Note: the PDK is modified. The flow below ran on ASAP7 with modified .lib files, in which the cells' delays, pin capacitances and power were randomly rescaled. The results are therefore not those of the original ASAP7. The other PDK files (.lef, .gds, wire RC) are unchanged.

**config.mk**
```make
export PLATFORM = asap7
export DESIGN_NAME = tomasulo_rsv_station_flat
export DESIGN_NICKNAME = d
export VERILOG_FILES = /design/src/rtl/tomasulo_rsv_station_if.sv /design/src/rtl/tomasulo_rsv_station.sv /design/src/flat_wrapper.sv
export SDC_FILE = /design/constraint.sdc
export NUM_CORES = 2
export LEC_CHECK = 0
export BUFFER_PORTS_ARGS = -buffer_cell BUFx2_ASAP7_75t_R
export CORE_ASPECT_RATIO = 1.1
export CORE_MARGIN = 1.5
export CORE_UTILIZATION = 35
export CORNER = TC
export CTS_CLUSTER_SIZE = 20
export DETAILED_ROUTE_END_ITERATION = 10
export GPL_TIMING_DRIVEN = 1
export PLACE_DENSITY = 0.63
export SLEW_MARGIN = 20
export SYNTH_ARGS = -nofsm -noshare
export SYNTH_HDL_FRONTEND = slang
export SYNTH_SLANG_ARGS = --single-unit
export TC_NLDM_LIB_FILES = /design/modified/asap7sc7p5t_AO_RVT_TT_nldm_211120.lib /design/modified/asap7sc7p5t_INVBUF_RVT_TT_nldm_220122.lib /design/modified/asap7sc7p5t_OA_RVT_TT_nldm_211120.lib /design/modified/asap7sc7p5t_SIMPLE_RVT_TT_nldm_211120.lib /design/modified/asap7sc7p5t_SEQ_RVT_TT_nldm_220123.lib
```
**constraint.sdc**
```tcl
# times in ps, capacitances in fF
create_clock -name clk -period 1070 [get_ports clk]
set_input_delay 53.5 -clock clk [delete_from_list [all_inputs] [get_ports clk]]
set_output_delay 53.5 -clock clk [all_outputs]
set_load 2 [all_outputs]
```
**src/rtl/tomasulo_rsv_station_if.sv**
```systemverilog
// rtl/tomasulo_rsv_station_if.sv - dispatch, CDB snoop and issue bundle of the reservation station
//
// Purpose: carries every handshake/bus signal between the reservation station
//   and its surroundings (dispatch stage, common data buses, execution unit).
// Modports:
//   master - dispatch source + CDB drivers + execution unit
//            (drives disp_*, cdb_*, iss_rdy; observes disp_rdy, iss_*, occupancy)
//   slave  - the reservation station itself
// Signals:
//   disp_vld/disp_rdy, disp_op, disp_tag, disp_robid, disp_imm, disp_busy, disp_opr
//   cdb_vld, cdb_tag, cdb_wdata (CDB_N buses packed side by side, bus 0 in the low bits)
//   iss_vld/iss_rdy, iss_op, iss_tag, iss_robid, iss_imm, iss_rdata
//   occupancy (valid entries, excluding the issue register)
interface tomasulo_rsv_station_if #(
  parameter int N       = 4,
  parameter int W       = 32,
  parameter int TAG_W   = 5,
  parameter int ROBID_W = 5,
  parameter int OP_W    = 4,
  parameter int CDB_N   = 2
);
  localparam int OCC_W = $clog2(N + 1);

  logic                   disp_vld;
  logic                   disp_rdy;
  logic [OP_W-1:0]        disp_op;
  logic [TAG_W-1:0]       disp_tag;
  logic [ROBID_W-1:0]     disp_robid;
  logic [W-1:0]           disp_imm;
  logic [1:0]             disp_busy;
  logic [2*W-1:0]         disp_opr;

  logic [CDB_N-1:0]       cdb_vld;
  logic [CDB_N*TAG_W-1:0] cdb_tag;
  logic [CDB_N*W-1:0]     cdb_wdata;

  logic                   iss_vld;
  logic                   iss_rdy;
  logic [OP_W-1:0]        iss_op;
  logic [TAG_W-1:0]       iss_tag;
  logic [ROBID_W-1:0]     iss_robid;
  logic [W-1:0]           iss_imm;
  logic [2*W-1:0]         iss_rdata;

  logic [OCC_W-1:0]       occupancy;

  modport master (
    output disp_vld, disp_op, disp_tag, disp_robid, disp_imm, disp_busy, disp_opr,
    output cdb_vld, cdb_tag, cdb_wdata,
    output iss_rdy,
    input  disp_rdy, iss_vld, iss_op, iss_tag, iss_robid, iss_imm, iss_rdata, occupancy
  );

  modport slave (
    input  disp_vld, disp_op, disp_tag, disp_robid, disp_imm, disp_busy, disp_opr,
    input  cdb_vld, cdb_tag, cdb_wdata,
    input  iss_rdy,
    output disp_rdy, iss_vld, iss_op, iss_tag, iss_robid, iss_imm, iss_rdata, occupancy
  );
endinterface

```
**src/rtl/tomasulo_rsv_station.sv**
```systemverilog
// rtl/tomasulo_rsv_station.sv - Tomasulo reservation station with CDB wakeup and oldest-first issue
//
// Purpose: holds dispatched ops until both operands are resolved, snoops CDB_N
//   result buses to resolve pending operands by tag, and issues the oldest ready
//   op through a registered valid/ready stage.
// Ports:
//   clk    - clock, all state on rising edge
//   rst_n  - asynchronous active-low reset
//   flush  - synchronous discard of all entries and the issue register
//   bus    - tomasulo_rsv_station_if.slave (dispatch, CDB snoop, issue, occupancy)
module tomasulo_rsv_station #(
  parameter int N       = 4,
  parameter int W       = 32,
  parameter int TAG_W   = 5,
  parameter int ROBID_W = 5,
  parameter int OP_W    = 4,
  parameter int CDB_N   = 2
) (
  input  logic                  clk,
  input  logic                  rst_n,
  input  logic                  flush,
  tomasulo_rsv_station_if.slave bus
);
  localparam int OCC_W = $clog2(N + 1);
  localparam int IDX_W = $clog2(N);
  localparam logic [OCC_W-1:0] N_OCC = OCC_W'(N);

  // Entry storage
  logic [N-1:0]       vld_q, vld_d;
  logic [1:0]         busy_q  [N];
  logic [1:0]         busy_d  [N];
  logic [W-1:0]       opr_q   [N][2];
  logic [W-1:0]       opr_d   [N][2];
  logic [OP_W-1:0]    op_q    [N];
  logic [OP_W-1:0]    op_d    [N];
  logic [TAG_W-1:0]   tag_q   [N];
  logic [TAG_W-1:0]   tag_d   [N];
  logic [ROBID_W-1:0] robid_q [N];
  logic [ROBID_W-1:0] robid_d [N];
  logic [W-1:0]       imm_q   [N];
  logic [W-1:0]       imm_d   [N];
  // older_q[i][j] = 1 means entry j was dispatched before entry i
  logic [N-1:0]       older_q [N];
  logic [N-1:0]       older_d [N];

  // Issue register
  logic               iss_vld_q, iss_vld_d;
  logic [OP_W-1:0]    iss_op_q, iss_op_d;
  logic [TAG_W-1:0]   iss_tag_q, iss_tag_d;
  logic [ROBID_W-1:0] iss_robid_q, iss_robid_d;
  logic [W-1:0]       iss_imm_q, iss_imm_d;
  logic [2*W-1:0]     iss_rdata_q, iss_rdata_d;

  logic [OCC_W-1:0]   occ_q, occ_d;

  logic [N-1:0]       rdy;
  logic [N-1:0]       gnt;
  logic               any_rdy;
  logic [IDX_W-1:0]   gnt_idx;
  logic [IDX_W-1:0]   alloc_idx;
  logic               disp_rdy;
  logic               disp_fire;
  logic               iss_load;

  // Readiness is taken from registered state only, so a wakeup captured at an
  // edge becomes issuable one cycle later.
  always_comb begin
    rdy       = '0;
    gnt       = '0;
    gnt_idx   = '0;
    alloc_idx = '0;
    for (int i = 0; i < N; i++) begin
      rdy[i] = vld_q[i] & (busy_q[i] == 2'b00);
    end
    // An entry wins when no older entry is also ready; the age matrix is a
    // strict order so at most one bit of gnt is set.
    for (int i = 0; i < N; i++) begin
      gnt[i] = rdy[i] & ~|(rdy & older_q[i]);
    end
    for (int i = N - 1; i >= 0; i--) begin
      if (gnt[i]) gnt_idx = IDX_W'(i);
      if (!vld_q[i]) alloc_idx = IDX_W'(i);
    end
    any_rdy = |rdy;
  end

  assign disp_rdy  = (occ_q < N_OCC) & ~flush;
  assign disp_fire = bus.disp_vld & disp_rdy;
  assign iss_load  = (~iss_vld_q | bus.iss_rdy) & any_rdy;

  always_comb begin
    vld_d       = vld_q;
    busy_d      = busy_q;
    opr_d       = opr_q;
    op_d        = op_q;
    tag_d       = tag_q;
    robid_d     = robid_q;
    imm_d       = imm_q;
    older_d     = older_q;
    iss_vld_d   = iss_vld_q;
    iss_op_d    = iss_op_q;
    iss_tag_d   = iss_tag_q;
    iss_robid_d = iss_robid_q;
    iss_imm_d   = iss_imm_q;
    iss_rdata_d = iss_rdata_q;
    occ_d       = occ_q + OCC_W'(disp_fire) - OCC_W'(iss_load);

    // Wakeup: buses scanned from the top down so the lowest index match wins.
    for (int i = 0; i < N; i++) begin
      for (int k = 0; k < 2; k++) begin
        if (vld_q[i] && busy_q[i][k]) begin
          for (int b = CDB_N - 1; b >= 0; b--) begin
            if (bus.cdb_vld[b] && (bus.cdb_tag[b*TAG_W +: TAG_W] == opr_q[i][k][TAG_W-1:0])) begin
              opr_d[i][k]  = bus.cdb_wdata[b*W +: W];
              busy_d[i][k] = 1'b0;
            end
          end
        end
      end
    end

    if (iss_load) begin
      vld_d[gnt_idx] = 1'b0;
      iss_vld_d      = 1'b1;
      iss_op_d       = op_q[gnt_idx];
      iss_tag_d      = tag_q[gnt_idx];
      iss_robid_d    = robid_q[gnt_idx];
      iss_imm_d      = imm_q[gnt_idx];
      iss_rdata_d    = {opr_q[gnt_idx][1], opr_q[gnt_idx][0]};
    end else if (bus.iss_rdy) begin
      iss_vld_d = 1'b0;
    end

    // The allocated slot was free in registered state, so it never collides
    // with the wakeup or issue updates above.
    if (disp_fire) begin
      vld_d[alloc_idx]   = 1'b1;
      op_d[alloc_idx]    = bus.disp_op;
      tag_d[alloc_idx]   = bus.disp_tag;
      robid_d[alloc_idx] = bus.disp_robid;
      imm_d[alloc_idx]   = bus.disp_imm;
      for (int k = 0; k < 2; k++) begin
        opr_d[alloc_idx][k]  = bus.disp_opr[k*W +: W];
        busy_d[alloc_idx][k] = bus.disp_busy[k];
        if (bus.disp_busy[k]) begin
          for (int b = CDB_N - 1; b >= 0; b--) begin
            if (bus.cdb_vld[b] && (bus.cdb_tag[b*TAG_W +: TAG_W] == bus.disp_opr[k*W +: TAG_W])) begin
              opr_d[alloc_idx][k]  = bus.cdb_wdata[b*W +: W];
              busy_d[alloc_idx][k] = 1'b0;
            end
          end
        end
      end
      // Newcomer is younger than every entry currently held.
      for (int i = 0; i < N; i++) begin
        older_d[i][alloc_idx] = 1'b0;
      end
      older_d[alloc_idx] = vld_q;
    end

    if (flush) begin
      vld_d     = '0;
      iss_vld_d = 1'b0;
      occ_d     = '0;
    end
  end

  always_ff @(posedge clk or negedge rst_n) begin
    if (!rst_n) begin
      vld_q <= '0;
      for (int i = 0; i < N; i++) begin
        busy_q[i]   <= '0;
        opr_q[i][0] <= '0;
        opr_q[i][1] <= '0;
        op_q[i]     <= '0;
        tag_q[i]    <= '0;
        robid_q[i]  <= '0;
        imm_q[i]    <= '0;
        older_q[i]  <= '0;
      end
      iss_vld_q   <= 1'b0;
      iss_op_q    <= '0;
      iss_tag_q   <= '0;
      iss_robid_q <= '0;
      iss_imm_q   <= '0;
      iss_rdata_q <= '0;
      occ_q       <= '0;
    end else begin
      vld_q       <= vld_d;
      busy_q      <= busy_d;
      opr_q       <= opr_d;
      op_q        <= op_d;
      tag_q       <= tag_d;
      robid_q     <= robid_d;
      imm_q       <= imm_d;
      older_q     <= older_d;
      iss_vld_q   <= iss_vld_d;
      iss_op_q    <= iss_op_d;
      iss_tag_q   <= iss_tag_d;
      iss_robid_q <= iss_robid_d;
      iss_imm_q   <= iss_imm_d;
      iss_rdata_q <= iss_rdata_d;
      occ_q       <= occ_d;
    end
  end

  assign bus.disp_rdy  = disp_rdy;
  assign bus.iss_vld   = iss_vld_q;
  assign bus.iss_op    = iss_op_q;
  assign bus.iss_tag   = iss_tag_q;
  assign bus.iss_robid = iss_robid_q;
  assign bus.iss_imm   = iss_imm_q;
  assign bus.iss_rdata = iss_rdata_q;
  assign bus.occupancy = occ_q;
endmodule

```
**src/flat_wrapper.sv**
```systemverilog
// flat-port wrapper written by rule: the top's interface ports become plain ports
module tomasulo_rsv_station_flat 
#(
  parameter int N       = 4,
  parameter int W       = 32,
  parameter int TAG_W   = 5,
  parameter int ROBID_W = 5,
  parameter int OP_W    = 4,
  parameter int CDB_N   = 2
)
  (clk, rst_n, flush, bus_disp_vld, bus_disp_op, bus_disp_tag, bus_disp_robid, bus_disp_imm, bus_disp_busy, bus_disp_opr, bus_cdb_vld, bus_cdb_tag, bus_cdb_wdata, bus_iss_rdy, bus_disp_rdy, bus_iss_vld, bus_iss_op, bus_iss_tag, bus_iss_robid, bus_iss_imm, bus_iss_rdata, bus_occupancy);
  tomasulo_rsv_station_if #(.N(N), .W(W), .TAG_W(TAG_W), .ROBID_W(ROBID_W), .OP_W(OP_W), .CDB_N(CDB_N)) bus_i ();
  input  logic clk;
  input  logic rst_n;
  input  logic flush;
  input wire logic [$bits(bus_i.disp_vld)-1:0] bus_disp_vld;
  input wire logic [$bits(bus_i.disp_op)-1:0] bus_disp_op;
  input wire logic [$bits(bus_i.disp_tag)-1:0] bus_disp_tag;
  input wire logic [$bits(bus_i.disp_robid)-1:0] bus_disp_robid;
  input wire logic [$bits(bus_i.disp_imm)-1:0] bus_disp_imm;
  input wire logic [$bits(bus_i.disp_busy)-1:0] bus_disp_busy;
  input wire logic [$bits(bus_i.disp_opr)-1:0] bus_disp_opr;
  input wire logic [$bits(bus_i.cdb_vld)-1:0] bus_cdb_vld;
  input wire logic [$bits(bus_i.cdb_tag)-1:0] bus_cdb_tag;
  input wire logic [$bits(bus_i.cdb_wdata)-1:0] bus_cdb_wdata;
  input wire logic [$bits(bus_i.iss_rdy)-1:0] bus_iss_rdy;
  output wire logic [$bits(bus_i.disp_rdy)-1:0] bus_disp_rdy;
  output wire logic [$bits(bus_i.iss_vld)-1:0] bus_iss_vld;
  output wire logic [$bits(bus_i.iss_op)-1:0] bus_iss_op;
  output wire logic [$bits(bus_i.iss_tag)-1:0] bus_iss_tag;
  output wire logic [$bits(bus_i.iss_robid)-1:0] bus_iss_robid;
  output wire logic [$bits(bus_i.iss_imm)-1:0] bus_iss_imm;
  output wire logic [$bits(bus_i.iss_rdata)-1:0] bus_iss_rdata;
  output wire logic [$bits(bus_i.occupancy)-1:0] bus_occupancy;
  assign bus_i.disp_vld = bus_disp_vld;
  assign bus_i.disp_op = bus_disp_op;
  assign bus_i.disp_tag = bus_disp_tag;
  assign bus_i.disp_robid = bus_disp_robid;
  assign bus_i.disp_imm = bus_disp_imm;
  assign bus_i.disp_busy = bus_disp_busy;
  assign bus_i.disp_opr = bus_disp_opr;
  assign bus_i.cdb_vld = bus_cdb_vld;
  assign bus_i.cdb_tag = bus_cdb_tag;
  assign bus_i.cdb_wdata = bus_cdb_wdata;
  assign bus_i.iss_rdy = bus_iss_rdy;
  assign bus_disp_rdy = bus_i.disp_rdy;
  assign bus_iss_vld = bus_i.iss_vld;
  assign bus_iss_op = bus_i.iss_op;
  assign bus_iss_tag = bus_i.iss_tag;
  assign bus_iss_robid = bus_i.iss_robid;
  assign bus_iss_imm = bus_i.iss_imm;
  assign bus_iss_rdata = bus_i.iss_rdata;
  assign bus_occupancy = bus_i.occupancy;
  tomasulo_rsv_station #(.N(N), .W(W), .TAG_W(TAG_W), .ROBID_W(ROBID_W), .OP_W(OP_W), .CDB_N(CDB_N)) u_core (.clk(clk), .rst_n(rst_n), .flush(flush), .bus(bus_i));
endmodule
```
**asap7_excerpts/config.mk**
```make
# Some lines of asap7/config.mk
# A value set with ?= is a default, which the design's own settings replace.
export DONT_USE_CELLS          = *x1p*_ASAP7* *xp*_ASAP7*
export DONT_USE_CELLS          += SDF* ICG*
export PLACE_DENSITY ?= 0.60
export MIN_ROUTING_LAYER       ?= M2
export MIN_CLK_ROUTING_LAYER   ?= M4
export MAX_ROUTING_LAYER       ?= M7
```
**asap7_excerpts/tech.lef**
```lef
# Some lines of asap7/lef/asap7_tech_1x_201209.lef
LAYER M1
  TYPE ROUTING ;
  DIRECTION VERTICAL ;
  PITCH 0.036 ;
  WIDTH 0.018 ;
END M1
LAYER M2
  TYPE ROUTING ;
  DIRECTION HORIZONTAL ;
  WIDTH 0.018 ;
  PITCH 0.045 0.036 ;
END M2
LAYER M3
  TYPE ROUTING ;
  DIRECTION VERTICAL ;
  PITCH 0.036 ;
  WIDTH 0.018 ;
END M3
LAYER M4
  TYPE ROUTING ;
  DIRECTION HORIZONTAL ;
  PITCH 0.048 ;
  WIDTH 0.024 ;
END M4
LAYER M5
  TYPE ROUTING ;
  DIRECTION VERTICAL ;
  PITCH 0.048 ;
  WIDTH 0.024 ;
END M5
LAYER M6
  TYPE ROUTING ;
  DIRECTION HORIZONTAL ;
  PITCH 0.064 ;
  WIDTH 0.032 ;
END M6
LAYER M7
  TYPE ROUTING ;
  DIRECTION VERTICAL ;
  PITCH 0.064 ;
  WIDTH 0.032 ;
  TYPE ROUTING ;
  DIRECTION VERTICAL ;
END M7
# Some lines of asap7/lef/asap7sc7p5t_28_R_1x_220121a.lef
SITE asap7sc7p5t
  CLASS CORE ;
  SIZE 0.054 BY 0.270 ;
END asap7sc7p5t
```
**asap7_excerpts/setRC.tcl**
```tcl
# Some lines of asap7/setRC.tcl
# kohm/um and fF/um, for estimates until the routed wires are extracted.
set_layer_rc -layer M2 -resistance 4.62311E-02 -capacitance 1.84542E-01
set_layer_rc -layer M3 -resistance 3.63251E-02 -capacitance 1.53955E-01
set_layer_rc -layer M4 -resistance 2.03083E-02 -capacitance 1.89434E-01
set_layer_rc -layer M5 -resistance 1.93005E-02 -capacitance 1.71593E-01
set_layer_rc -layer M6 -resistance 1.18619E-02 -capacitance 1.76146E-01
set_layer_rc -layer M7 -resistance 1.25311E-02 -capacitance 1.47030E-01
set_wire_rc -signal -resistance 3.23151E-02 -capacitance 1.73323E-01
set_wire_rc -clock -resistance 5.13971E-02 -capacitance 1.44549E-01
```
**asap7_excerpts/modified/cells.lib**
```liberty
/* modified .lib: these are not the original PDK's values */
/* Excerpt of the modified library that the flow read. It holds, for a selection of cell families,
   the type with the most instances after synthesis. Some cells of the worst setup path after layout
   are included. Some of that path's arcs have their delay table, with only the index points near
   the path's slews and loads. Of an arc's conditions, only those that set its delay on the path are
   kept. Further tables are examples, with their first few index points only. All files have the
   units and conditions of the first. Everything else is left out. */
/* /design/modified/asap7sc7p5t_AO_RVT_TT_nldm_211120.lib (modified) */
library (asap7sc7p5t_AO_RVT_TT_nldm_211120) {
  delay_model : table_lookup;
  capacitive_load_unit (1,ff);
  leakage_power_unit : "1pW";
  time_unit : "1ps";
  voltage_unit : "1V";
  nom_voltage : 0.7;
  lu_table_template (delay_template_7x7_x1) {
    variable_1 : input_net_transition;
    variable_2 : total_output_net_capacitance;
  }
  power_lut_template (power_template_7x7_x1) {
    variable_1 : input_transition_time;
    variable_2 : total_output_net_capacitance;
  }
  cell (AO21x1_ASAP7_75t_R) {
    area : 0.08748;
    leakage_power () {
      value : 117.693;
    }
    pin (Y) {
      direction : output;
      function : "(A1 * A2) + (B)";
      max_capacitance : 46.08;
      internal_power () {
        related_pin : "B";
        when : "(!A1 * !A2)";
        rise_power (power_template_7x7_x1) {
          index_1 ("5, 10");
          index_2 ("0.72, 1.44");
          values ( \
            "0.132404, 0.137715", \
            "0.126955, 0.131965" \
          );
        }
      }
    }
    pin (A1) {
      direction : input;
      capacitance : 0.522663;
      rise_capacitance : 0.522663;
      fall_capacitance : 0.51463;
    }
    pin (A2) {
      direction : input;
      capacitance : 0.535819;
      rise_capacitance : 0.535819;
      fall_capacitance : 0.535433;
    }
    pin (B) {
      direction : input;
      capacitance : 0.536493;
      rise_capacitance : 0.530639;
      fall_capacitance : 0.536493;
    }
  }
  cell (AO221x1_ASAP7_75t_R) {
    area : 0.1458;
    pin (Y) {
      direction : output;
      function : "(A1 * A2) + (B1 * B2) + (C)";
      max_capacitance : 46.08;
      timing () {
        related_pin : "A2";
        timing_sense : positive_unate;
        timing_type : combinational;
        when : "(A1 * !B1 * !B2 * !C)";
        cell_rise (delay_template_7x7_x1) {
          index_1 ("40, 80, 160");
          index_2 ("0.72, 1.44");
          values ( \
            "51.4613, 57.0181", \
            "62.3446, 68.0696", \
            "78.3734, 84.399" \
          );
        }
      }
    }
    pin (A1) {
      direction : input;
      capacitance : 0.443595;
      rise_capacitance : 0.437026;
      fall_capacitance : 0.443595;
    }
    pin (A2) {
      direction : input;
      capacitance : 0.41135;
      rise_capacitance : 0.409268;
      fall_capacitance : 0.41135;
    }
    pin (B1) {
      direction : input;
      capacitance : 0.486766;
      rise_capacitance : 0.486586;
      fall_capacitance : 0.486766;
    }
    pin (B2) {
      direction : input;
      capacitance : 0.455857;
      rise_capacitance : 0.455857;
      fall_capacitance : 0.450641;
    }
    pin (C) {
      direction : input;
      capacitance : 0.452759;
      rise_capacitance : 0.446737;
      fall_capacitance : 0.452759;
    }
  }
}
/* /design/modified/asap7sc7p5t_INVBUF_RVT_TT_nldm_220122.lib (modified) */
library (asap7sc7p5t_INVBUF_RVT_TT_nldm_211120) {
  lu_table_template (delay_template_7x7_x1) {
    variable_1 : input_net_transition;
    variable_2 : total_output_net_capacitance;
  }
  power_lut_template (power_template_7x7_x1) {
    variable_1 : input_transition_time;
    variable_2 : total_output_net_capacitance;
  }
  cell (BUFx2_ASAP7_75t_R) {
    area : 0.0729;
    leakage_power () {
      value : 94.1339;
    }
    pin (Y) {
      direction : output;
      function : "A";
      max_capacitance : 92.16;
      internal_power () {
        related_pin : "A";
        rise_power (power_template_7x7_x1) {
          index_1 ("5, 10");
          index_2 ("1.44, 2.88");
          values ( \
            "0.173793, 0.182104", \
            "0.170148, 0.177769" \
          );
        }
      }
    }
    pin (A) {
      direction : input;
      capacitance : 0.587707;
      rise_capacitance : 0.587707;
      fall_capacitance : 0.587653;
    }
  }
  cell (BUFx3_ASAP7_75t_R) {
    area : 0.08748;
    pin (Y) {
      direction : output;
      function : "A";
      max_capacitance : 92.16;
      timing () {
        related_pin : "A";
        timing_sense : positive_unate;
        timing_type : combinational;
        cell_rise (delay_template_7x7_x1) {
          index_1 ("20, 40, 80");
          index_2 ("11.52, 23.04");
          values ( \
            "47.9705, 69.1771", \
            "55.5146, 76.6986", \
            "65.4985, 86.722" \
          );
        }
      }
    }
    pin (A) {
      direction : input;
      capacitance : 0.692549;
      rise_capacitance : 0.692549;
      fall_capacitance : 0.692523;
    }
  }
  cell (INVx1_ASAP7_75t_R) {
    area : 0.04374;
    leakage_power () {
      value : 35.8112;
    }
    pin (Y) {
      direction : output;
      function : "!A";
      max_capacitance : 46.08;
      timing () {
        related_pin : "A";
        timing_sense : negative_unate;
        timing_type : combinational;
        cell_rise (delay_template_7x7_x1) {
          index_1 ("160, 320");
          index_2 ("2.88, 5.76");
          values ( \
            "51.4692, 72.5277", \
            "70.0912, 99.7664" \
          );
        }
      }
    }
    pin (A) {
      direction : input;
      capacitance : 0.700519;
      rise_capacitance : 0.700519;
      fall_capacitance : 0.700201;
    }
  }
}
/* /design/modified/asap7sc7p5t_OA_RVT_TT_nldm_211120.lib (modified) */
library (asap7sc7p5t_OA_RVT_TT_nldm_211120) {
  lu_table_template (delay_template_7x7_x1) {
    variable_1 : input_net_transition;
    variable_2 : total_output_net_capacitance;
  }
  cell (OA211x2_ASAP7_75t_R) {
    area : 0.11664;
    leakage_power () {
      value : 126.757;
    }
    pin (Y) {
      direction : output;
      function : "(A1 * B * C) + (A2 * B * C)";
      max_capacitance : 92.16;
      timing () {
        related_pin : "A1";
        timing_sense : positive_unate;
        timing_type : combinational;
        cell_rise (delay_template_7x7_x1) {
          index_1 ("5, 10, 20");
          index_2 ("1.44, 2.88, 5.76");
          values ( \
            "40.1158, 46.5, 57.1591", \
            "42.2644, 48.6566, 59.3031", \
            "46.984, 53.3531, 63.9682" \
          );
        }
      }
    }
    pin (A1) {
      direction : input;
      capacitance : 0.429521;
      rise_capacitance : 0.425148;
      fall_capacitance : 0.429521;
    }
    pin (A2) {
      direction : input;
      capacitance : 0.454879;
      rise_capacitance : 0.454653;
      fall_capacitance : 0.454879;
    }
    pin (B) {
      direction : input;
      capacitance : 0.346555;
      rise_capacitance : 0.346555;
      fall_capacitance : 0.341043;
    }
    pin (C) {
      direction : input;
      capacitance : 0.35592;
      rise_capacitance : 0.35592;
      fall_capacitance : 0.348353;
    }
  }
}
/* /design/modified/asap7sc7p5t_SIMPLE_RVT_TT_nldm_211120.lib (modified) */
library (asap7sc7p5t_SIMPLE_RVT_TT_nldm_211120) {
  lu_table_template (delay_template_7x7_x1) {
    variable_1 : input_net_transition;
    variable_2 : total_output_net_capacitance;
  }
  cell (AND3x1_ASAP7_75t_R) {
    area : 0.08748;
    leakage_power () {
      value : 134.011;
    }
    pin (Y) {
      direction : output;
      function : "(A * B * C)";
      max_capacitance : 46.08;
    }
    pin (A) {
      direction : input;
      capacitance : 0.619243;
      rise_capacitance : 0.618557;
      fall_capacitance : 0.619243;
    }
    pin (B) {
      direction : input;
      capacitance : 0.580666;
      rise_capacitance : 0.580666;
      fall_capacitance : 0.568156;
    }
    pin (C) {
      direction : input;
      capacitance : 0.579904;
      rise_capacitance : 0.579904;
      fall_capacitance : 0.566241;
    }
  }
  cell (AND4x1_ASAP7_75t_R) {
    area : 0.10206;
    pin (Y) {
      direction : output;
      function : "(A * B * C * D)";
      max_capacitance : 46.08;
      timing () {
        related_pin : "D";
        timing_sense : positive_unate;
        timing_type : combinational;
        cell_rise (delay_template_7x7_x1) {
          index_1 ("80, 160, 320");
          index_2 ("0.72, 1.44, 2.88");
          values ( \
            "55.92, 62.1382, 72.5233", \
            "64.265, 70.7497, 81.4274", \
            "75.8315, 82.8769, 94.1576" \
          );
        }
      }
    }
    pin (A) {
      direction : input;
      capacitance : 0.624351;
      rise_capacitance : 0.623136;
      fall_capacitance : 0.624351;
    }
    pin (B) {
      direction : input;
      capacitance : 0.580147;
      rise_capacitance : 0.580147;
      fall_capacitance : 0.568227;
    }
    pin (C) {
      direction : input;
      capacitance : 0.576769;
      rise_capacitance : 0.576769;
      fall_capacitance : 0.562894;
    }
    pin (D) {
      direction : input;
      capacitance : 0.596168;
      rise_capacitance : 0.596168;
      fall_capacitance : 0.582542;
    }
  }
  cell (FAx1_ASAP7_75t_R) {
    area : 0.20412;
    leakage_power () {
      value : 135.801;
    }
    pin (CON) {
      direction : output;
      function : "(!A * !B) + (!A * !CI) + (!B * !CI)";
      max_capacitance : 46.08;
      timing () {
        related_pin : "A";
        timing_sense : negative_unate;
        timing_type : combinational;
        cell_rise (delay_template_7x7_x1) {
          index_1 ("5, 10, 20");
          index_2 ("0.72, 1.44");
          values ( \
            "21.5665, 27.893", \
            "23.3629, 29.7498", \
            "26.5774, 32.9562" \
          );
        }
      }
    }
    pin (SN) {
      direction : output;
      function : "(A * B * !CI) + (A * !B * CI) + (!A * B * CI) + (!A * !B * !CI)";
      max_capacitance : 46.08;
    }
    pin (A) {
      direction : input;
      capacitance : 1.40676;
      rise_capacitance : 1.40393;
      fall_capacitance : 1.40676;
    }
    pin (B) {
      direction : input;
      capacitance : 1.53747;
      rise_capacitance : 1.53681;
      fall_capacitance : 1.53747;
    }
    pin (CI) {
      direction : input;
      capacitance : 1.15073;
      rise_capacitance : 1.14907;
      fall_capacitance : 1.15073;
    }
  }
  cell (NAND2x1_ASAP7_75t_R) {
    area : 0.08748;
    leakage_power () {
      value : 115.869;
    }
    pin (Y) {
      direction : output;
      function : "(!A) + (!B)";
      max_capacitance : 46.08;
      timing () {
        related_pin : "A";
        timing_sense : negative_unate;
        timing_type : combinational;
        cell_rise (delay_template_7x7_x1) {
          index_1 ("5, 10");
          index_2 ("0.72, 1.44, 2.88");
          values ( \
            "16.8109, 21.6129, 30.9789", \
            "19.5899, 24.5495, 33.8842" \
          );
        }
      }
    }
    pin (A) {
      direction : input;
      capacitance : 1.14861;
      rise_capacitance : 1.14861;
      fall_capacitance : 1.10661;
    }
    pin (B) {
      direction : input;
      capacitance : 1.14878;
      rise_capacitance : 1.14706;
      fall_capacitance : 1.14878;
    }
  }
  cell (NOR2x1_ASAP7_75t_R) {
    area : 0.08748;
    leakage_power () {
      value : 57.444;
    }
    pin (Y) {
      direction : output;
      function : "(!A * !B)";
      max_capacitance : 46.08;
      timing () {
        related_pin : "A";
        timing_sense : negative_unate;
        timing_type : combinational;
        cell_rise (delay_template_7x7_x1) {
          index_1 ("5, 10");
          index_2 ("0.72, 1.44, 2.88");
          values ( \
            "11.6802, 15.211, 22.1669", \
            "13.5724, 17.1312, 24.1233" \
          );
        }
      }
    }
    pin (A) {
      direction : input;
      capacitance : 1.16158;
      rise_capacitance : 1.11794;
      fall_capacitance : 1.16158;
    }
    pin (B) {
      direction : input;
      capacitance : 1.17993;
      rise_capacitance : 1.17993;
      fall_capacitance : 1.17706;
    }
  }
  cell (OR3x1_ASAP7_75t_R) {
    area : 0.08748;
    leakage_power () {
      value : 63.2234;
    }
    pin (Y) {
      direction : output;
      function : "(A) + (B) + (C)";
      max_capacitance : 46.08;
      timing () {
        related_pin : "A";
        timing_sense : positive_unate;
        timing_type : combinational;
        cell_rise (delay_template_7x7_x1) {
          index_1 ("10, 20, 40");
          index_2 ("0.72, 1.44, 2.88");
          values ( \
            "18.2761, 22.0026, 29.109", \
            "21.7836, 25.5191, 32.6333", \
            "26.3962, 30.224, 37.3666" \
          );
        }
      }
    }
    pin (A) {
      direction : input;
      capacitance : 0.603339;
      rise_capacitance : 0.603339;
      fall_capacitance : 0.6012;
    }
    pin (B) {
      direction : input;
      capacitance : 0.564123;
      rise_capacitance : 0.552578;
      fall_capacitance : 0.564123;
    }
    pin (C) {
      direction : input;
      capacitance : 0.564415;
      rise_capacitance : 0.551792;
      fall_capacitance : 0.564415;
    }
  }
  cell (TIEHIx1_ASAP7_75t_R) {
    area : 0.04374;
    leakage_power () {
      value : 0.964516;
    }
    pin (H) {
      direction : output;
      function : "1";
    }
  }
  cell (XOR2x2_ASAP7_75t_R) {
    area : 0.16038;
    leakage_power () {
      value : 313.476;
    }
    pin (Y) {
      direction : output;
      function : "(A * !B) + (!A * B)";
      max_capacitance : 92.16;
      timing () {
        related_pin : "A";
        timing_sense : positive_unate;
        timing_type : combinational;
        when : "!B";
        cell_rise (delay_template_7x7_x1) {
          index_1 ("5, 10, 20");
          index_2 ("1.44, 2.88");
          values ( \
            "36.2838, 42.4374", \
            "38.1839, 44.3332", \
            "41.7071, 47.8277" \
          );
        }
      }
    }
    pin (A) {
      direction : input;
      capacitance : 0.920837;
      rise_capacitance : 0.839147;
      fall_capacitance : 0.920837;
    }
    pin (B) {
      direction : input;
      capacitance : 0.972031;
      rise_capacitance : 0.972031;
      fall_capacitance : 0.964337;
    }
  }
}
/* /design/modified/asap7sc7p5t_SEQ_RVT_TT_nldm_220123.lib (modified) */
library (asap7sc7p5t_SEQ_RVT_TT_nldm_220123) {
  lu_table_template (delay_template_7x7) {
    variable_1 : input_net_transition;
    variable_2 : total_output_net_capacitance;
  }
  power_lut_template (passive_power_template_7x1) {
    variable_1 : input_transition_time;
  }
  cell (DFFASRHQNx1_ASAP7_75t_R) {
    area : 0.37908;
    leakage_power () {
      value : 288.555;
    }
    pin (QN) {
      direction : output;
      function : "IQN";
      max_capacitance : 46.08;
      timing () {
        related_pin : "CLK";
        timing_sense : non_unate;
        timing_type : rising_edge;
        cell_fall (delay_template_7x7) {
          index_1 ("10, 20, 40, 80");
          index_2 ("11.52, 23.04");
          values ( \
            "167.43, 229.855", \
            "172.848, 235.274", \
            "182.004, 244.382", \
            "195.251, 257.645" \
          );
        }
      }
    }
    pin (CLK) {
      direction : input;
      capacitance : 0.481415;
      rise_capacitance : 0.481415;
      fall_capacitance : 0.47954;
      internal_power () {
        when : "(!D * !RESETN * !SETN * !QN)";
        rise_power (passive_power_template_7x1) {
          index_1 ("5, 10");
          values ( \
            "0.355129, 0.351264" \
          );
        }
      }
    }
    pin (D) {
      direction : input;
      capacitance : 0.584146;
      rise_capacitance : 0.584146;
      fall_capacitance : 0.581105;
    }
    pin (RESETN) {
      direction : input;
      capacitance : 0.769382;
      rise_capacitance : 0.769382;
      fall_capacitance : 0.766817;
    }
    pin (SETN) {
      direction : input;
      capacitance : 1.12263;
      rise_capacitance : 1.12033;
      fall_capacitance : 1.12263;
    }
    ff (IQN,IQNN) {
      clear : "!SETN";
      clocked_on : "CLK";
      next_state : "!D";
      preset : "!RESETN";
    }
  }
}
```
The following results are with the modified .lib, not the original.
# After elaboration in Yosys (flattened, before gate mapping)
# Cells that the tools add are included.
# op_classes
shift	0
n_reduce_logical	45
mux	133
n_mul	0
bitwise	34
n_lt_le_gt_ge	8
addsub	2
n_eq_ne	20
div	0
# op_table
cell	n
$mux 256	12
$bwmux 256	6
$mux 32	28
$demux 64 s2	2
$mux 64	3
$bmux 64 s2	1
$bwmux 128	1
$eq 5x5->1	20
$mux 8	12
$bmux 32 s2	1
$demux 32 s2	1
$bwmux 20	2
$and 4x4->4	9
$and 8x8->8	4
$bwmux 16	2
$logic_and 1x1->1	31
$mux 1	30
$mux 5	5
$mux 4	6
$bmux 5 s2	2
$reduce_or 4->1	5
$mux 2	9
$bwmux 8	2
$not 8->8	2
other kinds (22)	46
# word_totals
inputBits	193
wordCells	282
register_bits	582
memories	0
latchBits	0
out_inout_bits	115
ram_bits	0
rom_bits	0

# Logic depth before layout (Yosys ltp)
# logic_depth
ltp_word	27
ltp_mapped	11
mapped_depth_nobuf	9

# Least setup slack after synthesis
# Ideal clock, no wire load.
# synth_path
kind	flip-flop to flip-flop
from	register u_core.busy_q[6] in the netlist's numbering
to	register u_core.occ_q[2] (netlist: u_core.bus.occupancy[2])
required_ps	1035.5
arrival_time_ps	586.3
path_slack_ps	449.1
setup_time_ps	34.5
period_less_slack_ps	620.9
path_buffers	1
path_stages_with_launch	11
path_cell_list	DFFASRHQNx1 -> NAND2x1 -> OAI22x1 -> OA21x2 -> BUFx3 -> XNOR2x2 -> AND2x2 -> FAx1 -> XNOR2x2 -> XNOR2x2 -> AND2x2
# synth_via
elab_chain_len	6
# synth_lines
item	line	source
start, declared	tomasulo_rsv_station.sv:30	logic [1:0] busy_q [N];
start signal, assigned	tomasulo_rsv_station.sv:190	busy_q <= busy_d;
$logic_not 2->1	tomasulo_rsv_station.sv:73	rdy[i] = vld_q[i] & (busy_q[i] == 2'b00);
$and 1x1->1	tomasulo_rsv_station.sv:73	
$reduce_or 4->1	tomasulo_rsv_station.sv:84	any_rdy = |rdy;
$and 1x1->1	tomasulo_rsv_station.sv:89	assign iss_load = (~iss_vld_q | bus.iss_rdy) & any_rdy;
$sub 3x1->3	tomasulo_rsv_station.sv:106	occ_d = occ_q + OCC_W'(disp_fire) - OCC_W'(iss_load);
$mux 3	tomasulo_rsv_station.sv:161	if (flush) begin
named net u_core.occ_d[2]	tomasulo_rsv_station.sv:54	logic [OCC_W-1:0] occ_q, occ_d;
end signal, assigned	tomasulo_rsv_station.sv:187	occ_q <= '0;
end signal, assigned	tomasulo_rsv_station.sv:203	occ_q <= occ_d;
end, declared	tomasulo_rsv_station.sv:54	
# The timed path passes the listed nets, and every way through them passes these cells.
# A chain may end at the register's enable or synchronous reset.

# Worst setup path in the final report
# layout_path
from	register u_core.vld_q[3]
to	register u_core.iss_rdata_q[20] (netlist: u_core.bus.iss_rdata[20])
# layout_via
elab_chain_len	13
elab_cells_between_ends	27
cone_classes	mux: 7; bitwise: 11; reduce/logical: 9
# layout_lines
item	line	source
start, declared	tomasulo_rsv_station.sv:29	logic [N-1:0] vld_q, vld_d;
start signal, assigned	tomasulo_rsv_station.sv:189	vld_q <= vld_d;
$and 1x1->1 (*)	tomasulo_rsv_station.sv:73	
$and 4x4->4	tomasulo_rsv_station.sv:78	gnt[i] = rdy[i] & ~|(rdy & older_q[i]);
$reduce_or 4->1	tomasulo_rsv_station.sv:78	
$logic_not 1->1	tomasulo_rsv_station.sv:78	
$and 1x1->1	tomasulo_rsv_station.sv:78	
$mux 2 (4 in a row)	tomasulo_rsv_station.sv:81	if (gnt[i]) gnt_idx = IDX_W'(i);
$not 2->3 (not written as such)	tomasulo_rsv_station.sv:129	iss_rdata_d = {opr_q[gnt_idx][1], opr_q[gnt_idx][0]};
$bmux 64 s2	tomasulo_rsv_station.sv:129	
$mux 64 (2 in a row)	n/a	
end signal, assigned	tomasulo_rsv_station.sv:202	iss_rdata_q <= iss_rdata_d;
end, declared	tomasulo_rsv_station.sv:52	logic [2*W-1:0] iss_rdata_q, iss_rdata_d;
# Every way passes the cells marked *; elsewhere a longest branch is shown, timed or not. The select of a mux whose other input is x is not followed.

# The excerpt's cells in the synthesized netlist
# synth_cell_usage
cell_type	n	area_um2
AO21x1	930	81.356
BUFx2	635	46.292
DFFASRHQNx1	582	220.625
INVx1	552	24.144
AND3x1	363	31.755
OR3x1	312	27.294
OA211x2	188	21.928
NOR2x1	171	14.959
NAND2x1	148	12.947
AND4x1	142	14.493
AO221x1	123	17.933
BUFx3	97	8.486
XOR2x2	48	7.698
FAx1	1	0.204
TIEHIx1	1	0.044
other types (36)	963	112.893
total	5256	643.051

# Worst setup path after layout, arc by arc
# Loads are pin plus wire capacitance. Wire resistance can move a delay away from a plain table lookup.
# layout_launch
kind	flip-flop to flip-flop
launch_clock_arrival_ps	125.5
# layout_path_arcs
cell_type	pins	edges	wire_delay_in_ps	input_transition_ps	load_cap_fF	cell_delay_ps	out_arrival_ps
DFFASRHQNx1	CLK->QN	rise->fall	0.0	21.3	15.17	191.2	316.7
INVx1	A->Y	fall->rise	3.9	197.8	5.45	76.1	396.7
AND4x1	D->Y	rise->rise	0.5	92.8	0.72	57.3	454.4
OR4x1	B->Y	rise->rise	0.1	24.1	2.86	34.7	489.2
BUFx6f	A->Y	rise->rise	0.2	35.7	52.07	60.3	549.7
AND4x1	C->Y	rise->rise	11.4	132.0	1.57	73.3	634.4
BUFx3	A->Y	rise->rise	0.1	34.6	19.91	62.3	696.7
BUFx10	A->Y	rise->rise	8.4	98.1	19.00	64.0	769.2
BUFx6f	A->Y	rise->rise	7.7	47.1	14.04	43.4	820.3
AO221x1	A2->Y	rise->rise	10.6	50.2	0.76	54.5	885.4
OR3x1	A->Y	rise->rise	0.1	29.0	0.75	24.0	909.4
# layout_path_end
arrival_time_ps	909.5
required_ps	1167.5
path_slack_ps	258.0

The following results are with the modified .lib, not the original.
==> results by group <==
GRT
  – Pin count of the biggest net entering global routing: 107
  – GR Util All Layers: 13.31%
  – Vias in the first global route: 48,850
  – Total congestion overflow: 0
  – First-pass GRT wire length: 33,650 µm

Placement
  – GPL Wtd Cong: 0.6087
  – Area after DPL: 659.0 µm²
  – Port bufs: 307
  – Placed cells: 5,928
  – Detail Placement HPWL: 14,610 µm

Power
  – Static leakage: 497.1 nW
  – Max VDD drop: 1.639 mV
  – Power per cell area: 4336 nW/µm²
  – Tot Pwr: 3.014 mW

Setup path
  – Critical Path Source Type: flip-flop
  – CP Capture Type: flip-flop
  – Reg2reg setup slack: 258 ps
  – Critical path arrival: 910 ps
  – Crit path kind: reg2reg
  – Max FO, Critical Path: 51
  – Critical Path RT: 1168 ps

Clock network
  – Latest clock arrival within the worst-skew pair: 128 ps
  – Root Driver: BUFx16f
  – CTS Buf Count: 35
  – CTS H-tree lvls: 2
  – Clock tree buffer depth: 3
  – CTS tree: done
  – Clock transition at path regs: 21 ps
  – Clk sinks: 582

Layout
  – Share of cells above drive strength 1: 25.13%
  – Most common cell after layout, fill and taps aside: AO21x1
  – Cell area after layout: 695.1 µm²
  – Nets: 5,976
  – Ant diodes: 0
  – Commonest non-fill, non-tap cells in the layout: AO21x1, DFFASRHQNx1, TIEHIx1
  – Final cell count without fillers: 6,210
  – Synth-to-layout area growth: 8.092%

Routing
  – Final wirelength: 24,530 µm
  – Initial DRC Count: 1,790
  – First-pass iteration count of the detailed router: 6
  – Wirelength per Cell: 3.950 µm
  – Routed via count: 58,600
  – Detail-routed via count per cell: 9.437
  – Number of nets with antenna violations after routing: 0
  – # DRC: 0

STA
  – Max-slew violations: 0
  – Final min period: 812.0 ps
  – Clock Skew: 11.34 ps
  – Final Cycle Share: 75.88%
  – Fmax: 1232 MHz
  – Worst slew pin tran: 282.4 ps
  – RSZ-0062 raised after global routing: false
  – Slew HR: 11.75%
  – Setup violations, final: 0
  – Hold Fails Final Rpt: 0
  – Setup TNS: 0 ps

Logic synthesis
  – Mapped cell area: 643.1 µm²
  – YS warnings: 1
  – Sequential area share after synthesis: 34.31%
  – Netlist cell types: 51
  – Syn Inst Count: 5,256
  – Asr flop ratio synth: 100.0%
  – Ys flop type: DFFASRHQNx1
  – Synth Area per Inst: 0.1223 µm²
  – FF+latch count, synth: 582

Floorplanning
  – Core Area: 1830 µm²
  – Die width: 43.87 µm
  – Io pins: 308
  – Full die area: 2104 µm²
  – Starting Density: 35.14%
  – Die Y: 47.96 µm
  – Core Rows: 166

Worst hold path
  – Hold Crit Class: in2async

Run
  – Max-cap violations: 0

Run status
  – Status: complete, no violations
-- critical path, stage by stage (launching register included) --
cell	delay (ps)
DFFASRHQNx1	191
INVx1	76
AND4x1	57
OR4x1	35
BUFx6f	60
AND4x1	73
BUFx3	62
BUFx10	64
BUFx6f	43
AO221x1	54
OR3x1	24
-- final cells by class --
class,count,area [µm²]
Sequential cell,582,220.6
Inverter,552,24.14
Tie cell,582,25.46
Tap cell,416,12.13
Timing Repair Buffer,657,55.32
Multi-Input combinational cell,3372,340.6
Clock inverter,4,0.6415
Fill cell,9123,1135
Clock buffer,45,16.13
-- worst paths after layout --
path / cells after the start / from / to
worst max-delay path: 10 / u_core.vld_q[3] / u_core.bus.iss_rdata[20]
worst min-delay path: 4 / rst_n / u_core.opr_q[88]
worst max register to register: 10 / u_core.vld_q[3] / u_core.bus.iss_rdata[20]
worst min register to register: 1 / u_core.robid_q[14] / u_core.robid_q[14]
max in group asynchronous: 5 / rst_n / u_core.opr_q[101]
min in group clk: 4 / bus_disp_opr[42] / u_core.opr_q[74]
-- per-layer routing --
| layer | GRT usage (%) | routed length [µm] | part of all wire [%] |
|---|---|---|---|
| M7 | 0.05476 | 12 | 0.049 |
| M6 | 0.002949 | 28 | 0.11 |
| M5 | 3.472 | 1042 | 4.2 |
| M4 | 5.807 | 4535 | 18 |
| M3 | 26.59 | 11550 | 47 |
| M2 | 29.27 | 7367 | 30 |
-- report_power, final --
part / total [mW] / switching (mW) / internal [mW]
sequential: 1.23 / 0.138 / 1.10
clock: 0.595 / 0.255 / 0.340
combinational: 1.19 / 0.543 / 0.642
-- kinds of logic (layout without fill, tap and decap cells) --
family / Yosys count / after routing / synth area share, %
xor+xnor: 65 / 65 / 1.626
simple gates: 1498 / 1498 / 20.96
flops: 582 / 582 / 34.31
buf+inv: 1301 / 1258 / 12.72
other cells: 1 / 582 / 0.006802
fa+ha+maj: 1 / 1 / 0.03174
compound gates: 1808 / 1808 / 30.35
-- per-stage QoR --
stage	util [%]	hold WS, ps	worst slack, ps
final	37.99	12.36	258.0
after global routing	37.99	7.285	239.0
after CTS	37.82	0.04474	274.6
after detailed placement	36.01	64.68	277.2
after global placement	35.96	66.13	284.1
after floorplan	-	19.43	449.1
-- cells in the mapped netlist, types with 4 or more instances --
master	number	share of area, %
NAND2x1	148	2.0
XOR2x2	48	1.2
DFFASRHQNx1	582	34
AND4x1	142	2.3
NOR2x1	171	2.3
NAND3x1	4	0.10
OA222x2	6	0.16
AO22x1	8	0.16
AOI22x1	11	0.25
AO21x1	930	13
XNOR2x2	15	0.37
AOI21x1	103	1.9
BUFx2	635	7.2
OR4x1	38	0.60
AND3x1	363	4.9
OR2x2	105	1.4
AND5x1	7	0.13
AOI221x1	18	0.57
OA211x2	188	3.4
OA21x2	135	2.1
AND2x2	198	2.7
BUFx12f	4	0.16
BUFx3	97	1.3
INVx1	552	3.8
AO31x2	30	1.1
BUFx6f	10	0.23
AOI211x1	38	1.0
AO221x1	123	2.8
OAI22x1	26	0.59
OAI21x1	8	0.15
OR3x1	312	4.2
AO32x1	171	3.1
-- state kept, by name (all words and copies together) (netlist names) --
name	count
u_core.bus.iss_robid	5
u_core.robid_q	20
u_core.busy_q	8
u_core.tag_q	20
u_core.older_q	16
u_core.opr_q	256
u_core.imm_q	128
u_core.bus.iss_vld	1
u_core.bus.iss_rdata	64
u_core.bus.occupancy	3
u_core.bus.iss_op	4
u_core.bus.iss_tag	5
u_core.vld_q	4
u_core.bus.iss_imm	32
u_core.op_q	16
-- what timing repair did --
action | CTS | global route
setup buffers | 0 | 0
hold buffers | 223 | 0
endpoints found under the hold margin | 468 | 0
No activity file was read; power rests on OpenSTA's default activity.
